## config.mk

```make
export PLATFORM = asap7
export DESIGN_NAME = vga_pattern_gen
export DESIGN_NICKNAME = d
export VERILOG_FILES = /design/src/rtl/vga_pkg.sv /design/src/rtl/vga_pattern_pix.sv /design/src/rtl/vga_pattern_gen.sv
export SDC_FILE = /design/constraint.sdc
export NUM_CORES = 1
export LEC_CHECK = 0
export ABC_AREA = 1
export ABC_CLOCK_PERIOD_IN_PS = 1790
export BUFFER_PORTS_ARGS = -buffer_cell BUFx3_ASAP7_75t_R
export CORE_UTILIZATION = 64
export CORNER = TC
export DETAILED_ROUTE_END_ITERATION = 12
export PLACE_DENSITY = 0.89
export SLEW_MARGIN = 40
export SYNTH_ARGS = -nofsm -noshare
export SYNTH_HDL_FRONTEND = slang
export SYNTH_SLANG_ARGS = --single-unit
```

## constraint.sdc

```tcl
# times in ps, capacitances in fF
create_clock -name aclk -period 1790 [get_ports aclk]
set_clock_uncertainty 5 [all_clocks]
set_input_delay 358 -clock aclk [delete_from_list [all_inputs] [get_ports aclk]]
set_output_delay 358 -clock aclk [all_outputs]
set_load 1 [all_outputs]
```

## src/rtl/vga_pkg.sv

```systemverilog
// ---------------------------------------------------------------------------
// vga_pkg
// Shared types and constants for the AXI4-Stream video test-pattern source.
//   pattern_e : runtime pattern selector encoding (matches pattern_sel).
//   state_e   : frame sequencer states.
//   pixel_t   : one 24-bit beat, element [0]=green, [1]=blue, [2]=red, so
//               the packed value lines up directly with m_tdata.
//   BAR_LUT   : colour-bar palette, left to right across the line.
// ---------------------------------------------------------------------------
package vga_pkg;

    localparam int COORD_W  = 16;  // x / y / resolution width
    localparam int ACC_W    = 19;  // bar accumulator width
    localparam int BAR_STEP = 8;   // number of bars, also the per-pixel step
    localparam int NUM_BARS = 8;

    typedef enum logic [1:0] {
        PAT_BARS     = 2'd0,
        PAT_CHECKER  = 2'd1,
        PAT_GRADIENT = 2'd2,
        PAT_SOLID    = 2'd3
    } pattern_e;

    typedef enum logic {
        ST_IDLE = 1'b0,
        ST_RUN  = 1'b1
    } state_e;

    typedef logic [2:0][7:0] pixel_t;

    localparam int CH_GREEN = 0;
    localparam int CH_BLUE  = 1;
    localparam int CH_RED   = 2;

    localparam pixel_t PIX_WHITE = 24'hFF_FF_FF;
    localparam pixel_t PIX_BLACK = 24'h00_00_00;

    // Values are written in wire order {red, blue, green}.
    localparam pixel_t BAR_LUT [NUM_BARS] = '{
        24'hFF_FF_FF,   // white
        24'hFF_00_FF,   // yellow  (red + green)
        24'h00_FF_FF,   // cyan    (green + blue)
        24'h00_00_FF,   // green
        24'hFF_FF_00,   // magenta (red + blue)
        24'hFF_00_00,   // red
        24'h00_FF_00,   // blue
        24'h00_00_00    // black
    };

    function automatic pixel_t make_pixel(input logic [7:0] red,
                                          input logic [7:0] green,
                                          input logic [7:0] blue);
        pixel_t p;
        p           = '0;
        p[CH_RED]   = red;
        p[CH_GREEN] = green;
        p[CH_BLUE]  = blue;
        return p;
    endfunction

endpackage

```

## src/rtl/vga_pattern_pix.sv

```systemverilog
// ---------------------------------------------------------------------------
// vga_pattern_pix
// Purely combinational colour generator for one pixel.
//   pattern : which pattern to draw
//   x, y    : coordinates of the pixel being produced
//   bar_idx : colour-bar index for x (computed by the sequencer)
//   solid   : colour used by the solid pattern
//   pixel   : resulting colour, wire order {red, blue, green}
// ---------------------------------------------------------------------------
module vga_pattern_pix
    import vga_pkg::*;
#(
    parameter int CHECKER_LOG2 = 5
) (
    input  pattern_e             pattern,
    input  logic [COORD_W-1:0]   x,
    input  logic [COORD_W-1:0]   y,
    input  logic [2:0]           bar_idx,
    input  pixel_t               solid,
    output pixel_t               pixel
);

    logic [7:0] diag;
    logic       checker_bit;
    logic       unused_hi;

    // Gradient blue channel wraps modulo 256 by construction.
    assign diag        = x[7:0] + y[7:0];
    assign checker_bit = x[CHECKER_LOG2] ^ y[CHECKER_LOG2];
    assign unused_hi   = ^{x[COORD_W-1:8], y[COORD_W-1:8]};

    always_comb begin
        // NOTE: assign a default before the case so every path drives the
        // output; a missing branch would otherwise infer a latch.
        pixel = PIX_BLACK;
        case (pattern)
            PAT_BARS:     pixel = BAR_LUT[bar_idx];
            PAT_CHECKER:  pixel = checker_bit ? PIX_WHITE : PIX_BLACK;
            PAT_GRADIENT: pixel = make_pixel(x[7:0], y[7:0], diag);
            PAT_SOLID:    pixel = solid;
            default:      pixel = PIX_BLACK;
        endcase
    end

endmodule

```

## src/rtl/vga_pattern_gen.sv

```systemverilog
// ---------------------------------------------------------------------------
// vga_pattern_gen
// AXI4-Stream test-pattern source. Emits h_res x v_res frames with tuser on
// the first beat of a frame and tlast on the last beat of every line.
//   aclk, aresetn   : clock, synchronous active-low reset
//   enable          : start / keep generating frames
//   pattern_sel     : 0 bars, 1 checker, 2 gradient, 3 solid (frame start)
//   solid_color     : colour for the solid pattern (frame start)
//   h_res, v_res    : frame geometry (frame start)
//   m_tvalid/m_tready/m_tdata/m_tlast/m_tuser : AXI4-Stream master
//   busy            : a frame is in progress
// The output beat is a register; the next beat is computed combinationally
// from the coordinates held alongside it and loaded whenever the slot is
// empty or the current beat is accepted.
// ---------------------------------------------------------------------------
module vga_pattern_gen
    import vga_pkg::*;
#(
    parameter int DEFAULT_PATTERN = 0,
    parameter int CHECKER_LOG2    = 5
) (
    input  logic                 aclk,
    input  logic                 aresetn,
    input  logic                 enable,
    input  logic [1:0]           pattern_sel,
    input  logic [23:0]          solid_color,
    input  logic [COORD_W-1:0]   h_res,
    input  logic [COORD_W-1:0]   v_res,
    output logic                 m_tvalid,
    input  logic                 m_tready,
    output logic [23:0]          m_tdata,
    output logic                 m_tlast,
    output logic                 m_tuser,
    output logic                 busy
);

    // Sequencer state and the coordinates of the beat sitting in the
    // output register.
    state_e               state_q, state_d;
    logic [COORD_W-1:0]   x_q, y_q;
    logic [ACC_W-1:0]     acc_q;
    logic [2:0]           bar_q;

    // Configuration latched at frame start.
    logic [COORD_W-1:0]   h_res_q, v_res_q;
    pattern_e             pat_q;
    pixel_t               solid_q;

    // Control decisions.
    logic cfg_ok;
    logic load_slot;
    logic end_of_line;
    logic end_of_frame;
    logic do_start;
    logic do_advance;
    logic do_stop;

    // Next beat.
    logic [COORD_W-1:0]   x_n, y_n, line_len_n;
    logic [ACC_W-1:0]     acc_n, acc_step;
    logic [2:0]           bar_n;
    pattern_e             pat_n;
    pixel_t               solid_n;
    pixel_t               pix_n;
    logic                 last_n;

    assign cfg_ok       = enable && (h_res != '0) && (v_res != '0);
    assign load_slot    = !m_tvalid || m_tready;
    assign end_of_line  = (x_q == h_res_q - 16'd1);
    assign end_of_frame = end_of_line && (y_q == v_res_q - 16'd1);

    // -----------------------------------------------------------------------
    // Next-state logic
    // -----------------------------------------------------------------------
    always_comb begin
        state_d    = state_q;
        do_start   = 1'b0;
        do_advance = 1'b0;
        do_stop    = 1'b0;
        case (state_q)
            ST_IDLE: begin
                if (cfg_ok) begin
                    do_start = 1'b1;
                    state_d  = ST_RUN;
                end
            end
            ST_RUN: begin
                if (load_slot) begin
                    if (end_of_frame) begin
                        // Back-to-back frames: the next frame's first beat
                        // replaces the final beat with no idle cycle.
                        if (cfg_ok) begin
                            do_start = 1'b1;
                        end else begin
                            do_stop = 1'b1;
                            state_d = ST_IDLE;
                        end
                    end else begin
                        do_advance = 1'b1;
                    end
                end
            end
            default: state_d = ST_IDLE;
        endcase
    end

    // -----------------------------------------------------------------------
    // Next-beat datapath: coordinates, bar accumulator, latched config.
    // The bar index tracks floor(8*x/h_res) by adding 8 per pixel and
    // subtracting h_res once whenever the accumulator reaches it, so no
    // divider is needed. For h_res < 8 it simply steps every pixel and
    // saturates at the last bar.
    // -----------------------------------------------------------------------
    always_comb begin
        x_n        = x_q;
        y_n        = y_q;
        acc_n      = acc_q;
        bar_n      = bar_q;
        pat_n      = pat_q;
        solid_n    = solid_q;
        line_len_n = h_res_q;
        acc_step   = acc_q + ACC_W'(BAR_STEP);

        if (do_start) begin
            x_n        = '0;
            y_n        = '0;
            acc_n      = '0;
            bar_n      = '0;
            pat_n      = pattern_e'(pattern_sel);
            solid_n    = solid_color;
            line_len_n = h_res;
        end else if (end_of_line) begin
            x_n   = '0;
            y_n   = y_q + 16'd1;
            acc_n = '0;
            bar_n = '0;
        end else begin
            x_n = x_q + 16'd1;
            if (acc_step >= {3'b000, h_res_q}) begin
                acc_n = acc_step - {3'b000, h_res_q};
                bar_n = (bar_q == 3'd7) ? 3'd7 : bar_q + 3'd1;
            end else begin
                acc_n = acc_step;
            end
        end

        last_n = (x_n == line_len_n - 16'd1);
    end

    vga_pattern_pix #(
        .CHECKER_LOG2 (CHECKER_LOG2)
    ) u_pix (
        .pattern (pat_n),
        .x       (x_n),
        .y       (y_n),
        .bar_idx (bar_n),
        .solid   (solid_n),
        .pixel   (pix_n)
    );

    // -----------------------------------------------------------------------
    // State, counters and registered output stage
    // -----------------------------------------------------------------------
    always_ff @(posedge aclk) begin
        // NOTE: every register, including the latched configuration, is
        // cleared by the synchronous reset so a mid-frame reset leaves no
        // stale coordinates or pattern behind.
        if (!aresetn) begin
            state_q  <= ST_IDLE;
            x_q      <= '0;
            y_q      <= '0;
            acc_q    <= '0;
            bar_q    <= '0;
            h_res_q  <= '0;
            v_res_q  <= '0;
            pat_q    <= pattern_e'(2'(DEFAULT_PATTERN));
            solid_q  <= '0;
            m_tvalid <= 1'b0;
            m_tdata  <= '0;
            m_tlast  <= 1'b0;
            m_tuser  <= 1'b0;
        end else begin
            // NOTE: non-blocking assignments throughout, so every register
            // samples the pre-edge values computed by the combinational logic.
            state_q <= state_d;

            if (do_start) begin
                h_res_q <= h_res;
                v_res_q <= v_res;
                pat_q   <= pat_n;
                solid_q <= solid_n;
            end

            if (do_start || do_advance) begin
                x_q      <= x_n;
                y_q      <= y_n;
                acc_q    <= acc_n;
                bar_q    <= bar_n;
                m_tvalid <= 1'b1;
                m_tdata  <= pix_n;
                m_tlast  <= last_n;
                m_tuser  <= do_start;
            end else if (do_stop) begin
                m_tvalid <= 1'b0;
                m_tlast  <= 1'b0;
                m_tuser  <= 1'b0;
            end
        end
    end

    assign busy = (state_q == ST_RUN);

endmodule
```

Word level (Yosys, flattened, before mapping)
Memory sizes are Yosys's and may differ from the RTL's.
Index checks and enable logic that the tools add are counted.
{"block": "word_totals", "input_bits": 62, "romBits": 192, "memories": 1, "ramBits": 0, "register_bits": 140, "elab_cells": 86, "latch_bits": 0}
{"block": "op_classes", "n_mux": 36, "n_reduce_logical": 12, "add_sub_neg": 9, "multipliers": 0, "shifts": 0, "bitwise": 3, "n_eq_ne": 7, "n_div": 0, "order_cmp": 2}
{"memory": "(no name shown)", "words": 8, "word_bits": 24, "rd": 1, "rd_ports_with_merged_regs": 0, "write_ports": 0, "line_no": "vga_pattern_pix.sv:37", "source": "PAT_BARS: pixel = BAR_LUT[bar_idx];"}
{"op": "$mux W24", "count": 4}
{"op": "$pmux W24 S4", "count": 1}
{"op": "$mux W16", "count": 5}
{"op": "$mux W19", "count": 3}
{"op": "$eq A16 B16 Y1", "count": 3}
{"op": "$sub A16 B1 Y16 const B", "count": 3}
{"op": "$add A16 B1 Y16 const B", "count": 2}
{"op": "$reduce_bool A16 Y1", "count": 2}
{"op": "$add A19 B4 Y19 const B", "count": 1}
{"op": "$ge A19 B16 Y1", "count": 1}
{"op": "$sub A19 B16 Y19", "count": 1}
{"op": "$mux W1", "count": 16}
{"op": "$mux W3", "count": 4}
{"op": "$add A8 B8 Y8", "count": 1}
{"op": "$eq A2 B2 Y1 const B", "count": 2}
{"op": "$ge A4 B4 Y1 const B", "count": 1}
{"op": "$not A3 Y4", "count": 1}
{"op": "$pmux W1 S2", "count": 2}
{"op": "$reduce_bool A2 Y1", "count": 2}
{"op": "$add A3 B1 Y3 const B", "count": 1}
{"op": "$eq A3 B3 Y1 const B", "count": 1}
{"op": "$logic_and A1 B1 Y1", "count": 3}
{"op": "$eq A2 B1 Y1 const B", "count": 1}
{"op": "$logic_not A2 Y1", "count": 1}
{"op": "other kinds (6)", "count": 7}

Logic depth before layout (Yosys ltp)
Gate-level depths: netlist of the first run.
{"block": "depth", "depth_word": 13, "mapped_depth": 29, "depth_no_buf": 27}

By module
From an unflattened synthesis of the first run, not the netlist that was laid out.
{"block": "hier_totals", "hier_cells": 1502, "area_unflattened_um2": 173.473}
{"mod": "vga_pattern_gen", "seq_area_each_um2": 40.824, "cells_per_inst": 1373, "n_inst": 1, "area_per_inst_um2": 160.570}
{"mod": "vga_pattern_pix", "seq_area_each_um2": 0.000, "cells_per_inst": 129, "n_inst": 1, "area_per_inst_um2": 12.903}

Least setup slack after synthesis of the first run
OpenSTA, ideal clock, no wires.
{"block": "synth_path", "path_kind": "in2reg", "start": "input port h_res[3]", "end": "register m_tdata[14]", "setup_time_ps": 21.6, "cell_stages": 18, "setup_slack_ps": 877.6, "required_time_ps": 1763.4, "arrival_time_ps": 885.8, "cell_sequence": "OR4x1 -> OR4x1 -> NAND2x1 -> NOR2x1 -> AOI21x1 -> BUFx12f -> BUFx12f -> BUFx3 -> AND3x1 -> INVx1 -> FAx1 -> MAJx2 -> AO21x1 -> NAND2x1 -> AOI21x1 -> XNOR2x2 -> OA21x2 -> AOI21x1"}
{"block": "synth_between", "elab_chain_len": 13}
{"element": "from (decl)", "line_no": "vga_pattern_gen.sv:27", "source": "input logic [COORD_W-1:0] h_res,"}
{"element": "$reduce_bool A16 Y1 (*)", "line_no": "vga_pattern_gen.sv:67", "source": "assign cfg_ok = enable && (h_res != '0) && (v_res != '0);"}
{"element": "$logic_and A1 B1 Y1 (*) (2 in series)", "line_no": "vga_pattern_gen.sv:67"}
{"element": "$mux W1 (*)", "line_no": "vga_pattern_gen.sv:82, vga_pattern_gen.sv:92"}
{"element": "$mux W1", "line_no": "vga_pattern_gen.sv:89", "source": "if (end_of_frame) begin"}
{"element": "$mux W1", "line_no": "vga_pattern_gen.sv:88", "source": "if (load_slot) begin"}
{"element": "$pmux W1 S2 (*)", "line_no": "vga_pattern_gen.sv:80", "source": "case (state_q)"}
{"element": "$mux W3", "line_no": "vga_pattern_gen.sv:124", "source": "if (do_start) begin"}
{"element": "$not A3 Y4 (implied by the code)", "line_no": "vga_pattern_pix.sv:37"}
{"element": "$mem_v2 Z8 W24"}
{"element": "$mux W24 (implied by the code) (2 in series)", "line_no": "vga_pattern_pix.sv:37"}
{"element": "$pmux W24 S4", "line_no": "vga_pattern_pix.sv:36", "source": "case (pattern)"}
{"element": "to (signal assigned)", "line_no": "vga_pattern_gen.sv:200", "source": "m_tdata <= pix_n;"}
{"element": "to (decl)", "line_no": "vga_pattern_gen.sv:31", "source": "output logic [23:0] m_tdata,"}
Mark *: on every way between the ends. The rest lies on a longest branch, timed or not. The select of a mux whose other input is x is not followed.
A chain may end at the register's enable or synchronous reset.

Worst setup path after layout of the first run
{"block": "layout_path", "start": "input port h_res[12]", "end": "register m_tdata[11]"}
The elaborated chain is that of the path after synthesis.

==> results.sh, run 1 <==
export IMPL_dp_cells=1548
export IMPL_hold_path_startpoint="solid_q[14]"
export IMPL_hpwl_um=2440
export IMPL_vias=11700
export IMPL_crit_required_ps=1857
export IMPL_power_density_nw_per_um2=1920
export IMPL_vias_per_cell=7.36
export IMPL_diodes=0
export IMPL_stdcell_count=1586
export IMPL_syn_inst=1400
export IMPL_grt_overflow=0
export IMPL_wl_per_cell_um=2.07
export IMPL_nFillCells=1170
export IMPL_syn_area_um2=164
export IMPL_grt_m4_usage=0.0292
export IMPL_cp_end_kind="flop"
export IMPL_detail_route_antenna_nets=0
export IMPL_ys_flop_type="DFFHQNx1"
export IMPL_cp_max_fo=83
export IMPL_endpoint="m_tdata[11]"
export IMPL_timing_rr_end="m_tdata[11]"
export IMPL_timing_setup_tns_ps=0
export IMPL_drv_slew=0
export IMPL_grt_start_max_net_pins=84
export IMPL_critical_path_top_delay_family="simple AND/OR/NAND/NOR gates"
export IMPL_die_h_um=18.0
export IMPL_vdd_drop_max_uv=1140
export IMPL_grt_pass1_wl_um=5210
export IMPL_cts_root_buf="BUFx4"
export IMPL_final_common_cell="INVx1"
export IMPL_use_m2=0.284
export IMPL_coreArea_um2=249
export IMPL_r2r_slack_ps=937
export IMPL_cp_depth=17
export IMPL_top_usage_layer="M2"
export IMPL_synth_ff_latch_count=140
export IMPL_critPathKind="in2reg"
export IMPL_finalHoldViolCount=0
export IMPL_synth_nets=1466
export IMPL_worst_slew_pin_slew_ps=188
export IMPL_crit_buf_inv=6
export IMPL_timing_rr_start="h_res_q[1]"
export IMPL_p_leak_nw=154
export IMPL_clkLatencyLatePin_ps=87
export IMPL_drc_errors=0
export IMPL_cp_arrival_ps=1009
export IMPL_rsz0062_at_grt="no"
export IMPL_worstHoldPathType="reg2reg"
export IMPL_cts_max_level=4
export IMPL_cts_sinks=140
export IMPL_ff2ff_path_depth=22
export IMPL_drive_above_1_share=0.303
export IMPL_cts_setup_buffers=0
export IMPL_first_global_vias=10900
export IMPL_fin_nets=1523
export IMPL_cts_hold_buf=0
export IMPL_area_delta_synth_final_pct=9.35
export IMPL_yosysSeqAreaShare=0.249
export IMPL_async_flop_share=0
export IMPL_die_w_um=18.0
export IMPL_first_pass_iters=4
export IMPL_max_freq_ghz=1.06
export IMPL_maxCapViolations=0
export IMPL_cts_buffer_depth=2
export IMPL_track_usage=0.123
export IMPL_cp_start_kind="primary input"
export IMPL_fin_crit_ps=943
export IMPL_layout_common_cells="INVx1 (175), NAND2x1 (159), NOR2x1 (158)"
export IMPL_yosysWarnings=1
export IMPL_drt_iter0_drc=211
export IMPL_rows=58
export IMPL_critPathSlowestCell="NOR2x1"
export IMPL_numCtsBuffers=17
export IMPL_routed_wl_um=3290
export IMPL_grt_use_m3=0.260
export IMPL_cp_slowest_stage_delay_ps=70
export IMPL_initial_core_util=0.656
export IMPL_io_pins=90
export IMPL_synth_cell_types=42
export IMPL_slew_headroom=0.411
export IMPL_critPathLaunch="h_res[12]"
export IMPL_gp_congestion=0.578
export IMPL_postSynthAreaPerCell_um2=0.117
export IMPL_outcome="complete, no violations"
export IMPL_dieArea_um2=324
export IMPL_io_buffers=89
export IMPL_fin_crit_sh=0.527
export IMPL_worstPathCellList="BUFx3 -> OR4x1 -> OR4x1 -> NAND2x1 -> NOR2x1 -> AOI21x1 -> BUFx6f -> INVx3 -> BUFx16f -> NAND2x1 -> OAI21x1 -> INVx1 -> NOR2x1 -> INVx1 -> OA21x2 -> OA21x2 -> AOI21x1"
export IMPL_clk_pin_slew_worst_paths_ps=19
export IMPL_cts_resized=0
export IMPL_setup_violations=0
export IMPL_cts_tree="done"
[sequential cells by signal, indices dropped and copies added, names as in the netlist]
name      cells
m_tdata      24
solid_q      24
acc_q        19
h_res_q      16
v_res_q      16
x_q          16
y_q          16
bar_q         3
pat_q         2
busy          1
m_tlast       1
m_tuser       1
m_tvalid      1
[final cells by class]
| class | instances | area (µm²) | share of cell area |
|---|---|---|---|
| multi-input combinational | 1013 | 109 | 0.610 |
| sequential | 140 | 40.8 | 0.228 |
| timing repair buffer | 102 | 10.3 | 0.0577 |
| inverter | 183 | 8.15 | 0.0455 |
| clock buffer | 21 | 4.88 | 0.0273 |
| tap | 116 | 3.38 | 0.0189 |
| clock inverter | 11 | 2.30 | 0.0129 |
[layer usage]
metal / wire [µm] / up-vias / part of all wire
M7: 0 / - / 0
M6: 2 / 0 / 0.00061
M2: 1190 / 6272 / 0.36
M1: - / 4618 / -
M4: 364 / 82 / 0.11
M3: 1660 / 696 / 0.51
M5: 66 / 2 / 0.020
[synthesized netlist by cell type (5+ instances only)]
cell	count	area (µm²)
XNOR2x2	22	3.53
NOR2x2	12	1.75
AND5x1	5	0.583
OR2x2	10	0.875
XOR2x2	77	12.3
OR4x1	11	1.12
OAI21x1	68	7.93
BUFx2	53	3.86
INVx1	176	7.70
AND3x1	43	3.76
AOI221x1	15	3.06
NOR3x1	11	1.76
INVx2	6	0.350
AND2x2	74	6.47
NAND2x1	159	13.9
DFFHQNx1	140	40.8
AO21x1	108	9.45
NOR2x1	158	13.8
NAND2x2	23	3.35
OR3x1	19	1.66
NAND3x1	17	2.73
OA211x2	12	1.40
OA21x2	65	6.63
AOI21x1	79	9.21
[per-stage QoR]
stage                     hold WS, ps   util  power, mW  setup WS (ps)  instance area [µm²]
after detailed placement         59.7  0.683      0.235            717                  170
final                            59.7  0.717      0.344            847                  179
after global placement           60.0  0.679      0.232            685                  169
after global routing             62.7  0.717      0.352            830                  179
after CTS                        59.8  0.712      0.341            800                  178
after floorplan                  57.4      -      0.220            878                  164
[cell families (layout without fill, tap and decap cells)]
logic type | count (synthesis) | after routing | share of synthesized area
AO/OA/AOI/OAI | 355 | 355 | 0.236
XOR/XNOR | 100 | 100 | 0.0981
adder cells (fa/ha/maj) | 7 | 7 | 0.00739
buffers and inverters | 247 | 317 | 0.0839
flip-flops | 140 | 140 | 0.249
AND/OR/NAND/NOR | 551 | 551 | 0.325
[worst min-delay path by stage]
stage / to / slack, ps / cells after the start
finish: solid_q[14] / 60 / 2
detailed placement: solid_q[14] / 60 / 2
CTS: solid_q[14] / 60 / 2
floorplan: solid_q[9] / 57 / 2
global placement: solid_q[14] / 60 / 2
global route: solid_q[11] / 63 / 2
[report_power, final]
part	switching, mW	total, mW	internal (mW)
sequential	0.00738	0.110	0.103
combinational	0.0683	0.125	0.0564
clock	0.0462	0.109	0.0623
total	0.122	0.344	0.222
[worst reg2reg max path: cells and delay by family (launching register included)]
family,cells,stage delay [ps]
AND/OR/NAND/NOR,11,343
AO/OA/AOI/OAI,5,110
XOR/XNOR,1,47
flip-flops,1,91
buffers and inverters,5,248
No activity file was read; power rests on OpenSTA's default activity.
==> run 2, diff against run 1 <==
- ABC_CLOCK_PERIOD_IN_PS: 1790 -> 888
- CORE_UTILIZATION: 64 -> 62
- PLACE_DENSITY: 0.89 -> 0.86
- clock period: 1790 -> 888 ps (I/O delays scaled with it)
==> run 2 against run 1 <==
Net effect:
- utilization down 2.6 points
- sequential cell count did not move
- critical path depth is 9 higher
- clock power is 120% higher
- combinational power up 99%
- first-iteration DRC count grew 21%
- wire length increased by 1.6%
- largest power group unchanged
==> results.sh, run 2 (synthesis gave the netlist of run 1 again) <==
export IMPL_grt_pass1_wl_um=5320
export IMPL_critPathKind="reg2reg"
export IMPL_seqPwrFrac=0.314
export IMPL_first_pass_iters=4
export IMPL_gp_congestion=0.586
export IMPL_clk_pin_slew_worst_paths_ps=21
export IMPL_crit_required_ps=952
export IMPL_hold_depth=2
export IMPL_outcome="complete, no violations"
export IMPL_timing_rr_start="h_res_q[1]"
export IMPL_dp_cells=1556
export IMPL_clkLatencyLatePin_ps=90
export IMPL_fin_crit_ps=776
export IMPL_coreArea_um2=258
export IMPL_cts_sinks=140
export IMPL_reg_top3="m_tdata: 24 flops, solid_q: 24 flops, acc_q: 19 flops"
export IMPL_first_global_vias=10800
export IMPL_hold_path_startpoint="solid_q[11]"
export IMPL_setup_violations=0
export IMPL_clockPowerShare=0.335
export IMPL_vdd_drop_max_uv=2110
export IMPL_cts_resized=0
export IMPL_grt_start_max_net_pins=67
export IMPL_timing_setup_tns_ps=0
export IMPL_layout_common_cells="INVx1 (175), NAND2x1 (159), NOR2x1 (158)"
export IMPL_cp_depth=26
export IMPL_drive_above_1_share=0.303
export IMPL_p_leak_nw=154
export IMPL_cp_start_kind="flop"
export IMPL_place_ws_ps=126
export IMPL_die_h_um=18.2
export IMPL_power_density_nw_per_um2=3970
export IMPL_initial_core_util=0.634
export IMPL_maxCapViolations=0
export IMPL_drc_errors=0
export IMPL_switchingPower_uw=245
export IMPL_diodes=0
export IMPL_hpwl_um=2520
export IMPL_io_buffers=89
export IMPL_detail_route_antenna_nets=0
export IMPL_area_delta_synth_final_pct=9.08
export IMPL_layout_setup_ws_ps=112
export IMPL_ff2ff_path_depth=26
export IMPL_die_w_um=18.2
export IMPL_cts_max_level=4
export IMPL_numCtsBuffers=17
export IMPL_cts_setup_buffers=0
export IMPL_cts_hold_buf=0
export IMPL_final_core_util=0.692
export IMPL_drt_iter0_drc=255
export IMPL_crit_buf_inv=1
export IMPL_wl_per_cell_um=2.10
export IMPL_cts_tree="done"
export IMPL_slew_headroom=0.439
export IMPL_total_power_uw=708
export IMPL_dieArea_um2=333
export IMPL_max_freq_ghz=1.29
export IMPL_p_sw_frac=0.346
export IMPL_routed_wl_um=3340
export IMPL_vias=11800
export IMPL_final_common_cell="INVx1"
export IMPL_grt_overflow=0
export IMPL_io_pins=90
export IMPL_worstHoldPathType="reg2reg"
export IMPL_track_usage=0.120
export IMPL_r2r_slack_ps=112
export IMPL_cts_buffer_depth=2
export IMPL_drv_slew=0
export IMPL_fin_nets=1523
export IMPL_cp_end_kind="flop"
export IMPL_rsz0062_at_grt="no"
export IMPL_critical_path_top_delay_family="simple AND/OR/NAND/NOR gates"
export IMPL_comb_power_share=0.352
export IMPL_cp_slowest_stage_delay_ps=87
export IMPL_fin_crit_sh=0.874
export IMPL_critPathSlowestCell="DFFHQNx1"
export IMPL_critPathLaunch="h_res_q[1]"
export IMPL_worst_slew_pin_slew_ps=179
export IMPL_stdcell_count=1588
export IMPL_finalHoldViolCount=0
export IMPL_vias_per_cell=7.42
export IMPL_cp_max_fo=42
export IMPL_cts_root_buf="BUFx4"
export IMPL_intPower_uw=463
export IMPL_cp_arrival_ps=841
export IMPL_rows=59
[run 2: power by group through the flow]
stage,Sequential [mW],Clock [mW],Combinational [mW]
global placement,0.228,0,0.241
CTS,0.222,0.237,0.248
floorplan,0.223,0,0.220
detailed placement,0.229,0,0.247
finish,0.222,0.237,0.249
global route,0.223,0.244,0.259
[run 2: final cells by class]
| class | instances | area (µm²) |
|---|---|---|
| Tap cell | 118 | 3.44 |
| Clock buffer | 23 | 5.67 |
| Fill cell | 1276 | 79.6 |
| Inverter | 183 | 8.14 |
| Clock inverter | 9 | 1.95 |
| Multi-Input combinational cell | 1013 | 109 |
| Timing Repair Buffer | 102 | 9.39 |
| Sequential cell | 140 | 40.8 |
[run 2: layer usage]
metal,routed length (µm),vias up,GRT usage
M7,0,-,0
M5,64,0,0.0205
M6,0,0,0
M4,342,72,0.0232
M2,1270,6409,0.290
M1,-,4618,-
M3,1660,689,0.248
[run 2: through the flow]
| stage | area, µm² | hold WS [ps] |
|---|---|---|
| after floorplan | 164 | 57.4 |
| after global placement | 170 | 59.6 |
| after detailed placement | 171 | 60.4 |
| after CTS | 179 | 60.5 |
| after global routing | 179 | 63.2 |
| final | 179 | 60.1 |
[run 2: worst paths after layout]
kind	to
worst max-delay path	m_tlast
worst min-delay path	solid_q[11]
worst max register to register	m_tlast
worst min register to register	solid_q[11]
[run 2: worst min-delay path: cells and delay by family (launching register included)]
| family | cells | cell delay [ps] |
|---|---|---|
| AOI/OAI and AO/OA | 1 | 20 |
| DFF | 1 | 50 |
| and+or+nand+nor | 1 | 10 |
==> run 3, diff against run 2 <==
- ABC_AREA: 1 -> default
- CORE_UTILIZATION: 62 -> 61
==> run 3 against run 2 <==
Net effect:
- via count is 3.8% lower
- sequential cell count stayed put
- global-route usage hardly changed
- combinational power is 20% lower
- die area is 4.2% lower
- synthesized area is 6.2% lower
- synthesized cell count is 13% lower
- worst hold slack worse by 7.4 ps
- setup slack better by 42 ps
- sequential share of layout area is 1.8 points higher
- wire length is 3.5% lower
- largest power group is now registers
- highest routed layer unchanged
==> results.sh, run 3 <==
export IMPL_timing_setup_tns_ps=0
export IMPL_finalHoldViolCount=0
export IMPL_area_delta_synth_final_pct=7.72
export IMPL_vdd_drop_max_uv=1750
export IMPL_wl_per_cell_um=2.33
export IMPL_final_area_um2=165
export IMPL_cp_arrival_ps=804
export IMPL_io_buffers=89
export IMPL_ys_flop_type="DFFHQNx1"
export IMPL_rows=58
export IMPL_setup_violations=0
export IMPL_power_density_nw_per_um2=3700
export IMPL_nFillCells=1249
export IMPL_cts_resized=0
export IMPL_vias=11300
export IMPL_p_leak_nw=152
export IMPL_whs_ps=52.7
export IMPL_fin_crit_sh=0.827
export IMPL_drv_slew=0
export IMPL_max_freq_ghz=1.36
export IMPL_clkLatencyLatePin_ps=86
export IMPL_initial_core_util=0.619
export IMPL_total_power_uw=611
export IMPL_routed_wl_um=3220
export IMPL_timing_rr_end="m_tdata[13]"
export IMPL_gp_congestion=0.580
export IMPL_layout_common_cells="DFFHQNx1 (140), AND2x2 (104), BUFx3 (100)"
export IMPL_die_h_um=17.9
export IMPL_worst_slew_pin_slew_ps=176
export IMPL_synth_ff_latch_count=140
export IMPL_synthTopCellsByArea="DFFHQNx1 (27%), XNOR2x2 (7.5%), AND2x2 (5.9%), XOR2x2 (5.3%), OA21x2 (5.1%)"
export IMPL_io_pins=90
export IMPL_synthTopCellsByCount="DFFHQNx1 (140), AND2x2 (104), OA21x2 (76)"
export IMPL_yosysWarnings=1
export IMPL_slew_headroom=0.449
export IMPL_cp_max_fo=12
export IMPL_cts_tree="done"
export IMPL_synth_nets=1289
export IMPL_detail_route_antenna_nets=0
export IMPL_drive_above_1_share=0.445
export IMPL_synth_cell_types=49
export IMPL_critPathSlowestCell="OR5x1"
export IMPL_cp_start_kind="primary input"
export IMPL_grt_overflow=0
export IMPL_die_w_um=17.9
export IMPL_clk_pin_slew_worst_paths_ps=17
export IMPL_multi_input_area_um2=102
export IMPL_syn_inst=1223
export IMPL_cp_slowest_stage_delay_ps=50
export IMPL_numCtsBuffers=17
export IMPL_syn_area_um2=153
export IMPL_synth_most_common_cell="DFFHQNx1"
export IMPL_regArea_um2=40.8
export IMPL_maxCapViolations=0
export IMPL_synth_top_area_share=0.266
export IMPL_drc_errors=0
export IMPL_fin_nets=1321
export IMPL_cts_root_buf="BUFx4"
export IMPL_vias_per_cell=8.20
export IMPL_first_pass_iters=4
export IMPL_coreArea_um2=248
export IMPL_synth_largest_area_cell="DFFHQNx1"
export IMPL_worstHoldPathType="reg2reg"
export IMPL_final_common_cell="DFFHQNx1"
export IMPL_dieArea_um2=319
export IMPL_ff2ff_path_depth=16
export IMPL_timing_rr_start="h_res_q[1]"
export IMPL_fin_crit_ps=735
export IMPL_cts_setup_buffers=0
export IMPL_cts_hold_buf=0
export IMPL_cts_max_level=4
export IMPL_yosysSeqAreaShare=0.266
export IMPL_drt_iter0_drc=274
export IMPL_crit_required_ps=958
export IMPL_r2r_slack_ps=158
export IMPL_outcome="complete, no violations"
export IMPL_async_flop_share=0
export IMPL_first_global_vias=10200
export IMPL_endpoint="m_tdata[14]"
export IMPL_track_usage=0.120
export IMPL_postSynthAreaPerCell_um2=0.125
export IMPL_critPathLaunch="h_res[13]"
export IMPL_cts_buffer_depth=2
export IMPL_cp_end_kind="flop"
export IMPL_dpl_instance_area_um2=159
export IMPL_grt_pass1_wl_um=5030
export IMPL_cts_sinks=140
export IMPL_critPathKind="in2reg"
export IMPL_reg_top3="m_tdata: 24 flops, solid_q: 24 flops, acc_q: 19 flops"
export IMPL_hpwl_um=2330
export IMPL_diodes=0
export IMPL_grt_start_max_net_pins=71
export IMPL_rsz0062_at_grt="no"
export IMPL_worstPathCellList="BUFx3 -> OR4x1 -> OR5x1 -> OR5x1 -> OA211x2 -> AND5x2 -> AOI21x1 -> OAI21x1 -> AO21x1 -> FAx1 -> AND4x1 -> AO31x2 -> OA31x2 -> MAJx2 -> MAJx2 -> XNOR2x2 -> OA211x2 -> OA31x2"
-- run 3: critical path, delay by kind of cell --
kind | cells | cell delay (ps)
xor gates and xnor gates | 1 | 34
and+or+nand+nor | 5 | 231
AOI/OAI and AO/OA | 8 | 242
adders and majority gates | 3 | 99
buffers and inverters | 1 | 17
-- run 3: layout make-up --
type / instances / area share
flip-flops and latches: 140 / 0.247
well taps: 116 / 0.0205
inverters: 74 / 0.0196
clock inverters: 13 / 0.0173
multi-input cells: 920 / 0.619
clock buffers: 19 / 0.0223
repair buffers: 102 / 0.0547
-- run 3: worst min path at each step --
stage | from | endpoint | slack [ps] | cells after the start
3_3_place_gp | acc_q[15] | acc_q[15] | 53 | 1
2_1_floorplan | acc_q[11] | acc_q[11] | 50 | 1
4_1_cts | acc_q[11] | acc_q[11] | 53 | 1
3_5_place_dp | acc_q[11] | acc_q[11] | 52 | 1
5_1_grt | acc_q[15] | acc_q[15] | 55 | 1
6_report | acc_q[11] | acc_q[11] | 53 | 1
-- run 3: report_power, final --
part | total, mW | internal [mW] | switching, mW
clock network | 0.193 | 0.0970 | 0.0961
logic | 0.200 | 0.107 | 0.0926
registers | 0.218 | 0.205 | 0.0137
-- run 3: cells by family (layout without fill, tap and decap cells) --
kind of cell | Yosys count | in the layout | share of synthesized area
AND/OR/NAND/NOR | 460 | 460 | 0.282
AO/OA/AOI/OAI | 316 | 316 | 0.234
buffers and inverters | 163 | 208 | 0.0676
flip-flops | 140 | 140 | 0.266
XOR/XNOR | 128 | 128 | 0.134
adder cells (fa/ha/maj) | 16 | 16 | 0.0156
-- run 3: per-stage QoR --
step                setup WS (ps)   util  instances
floorplan                    65.2      -       1223
global placement             86.8  0.641       1352
detailed placement           77.9  0.641       1352
CTS                           159  0.667       1384
global route                  140  0.667       1384
finish                        153  0.667       1384
-- run 3: metal layers --
layer	vias up	wire length, µm	global-route usage
M7	-	0	0
M6	0	0	0
M5	0	84	0.0292
M4	93	405	0.0240
M3	826	1580	0.244
M2	6102	1150	0.289
M1	4322	-	-
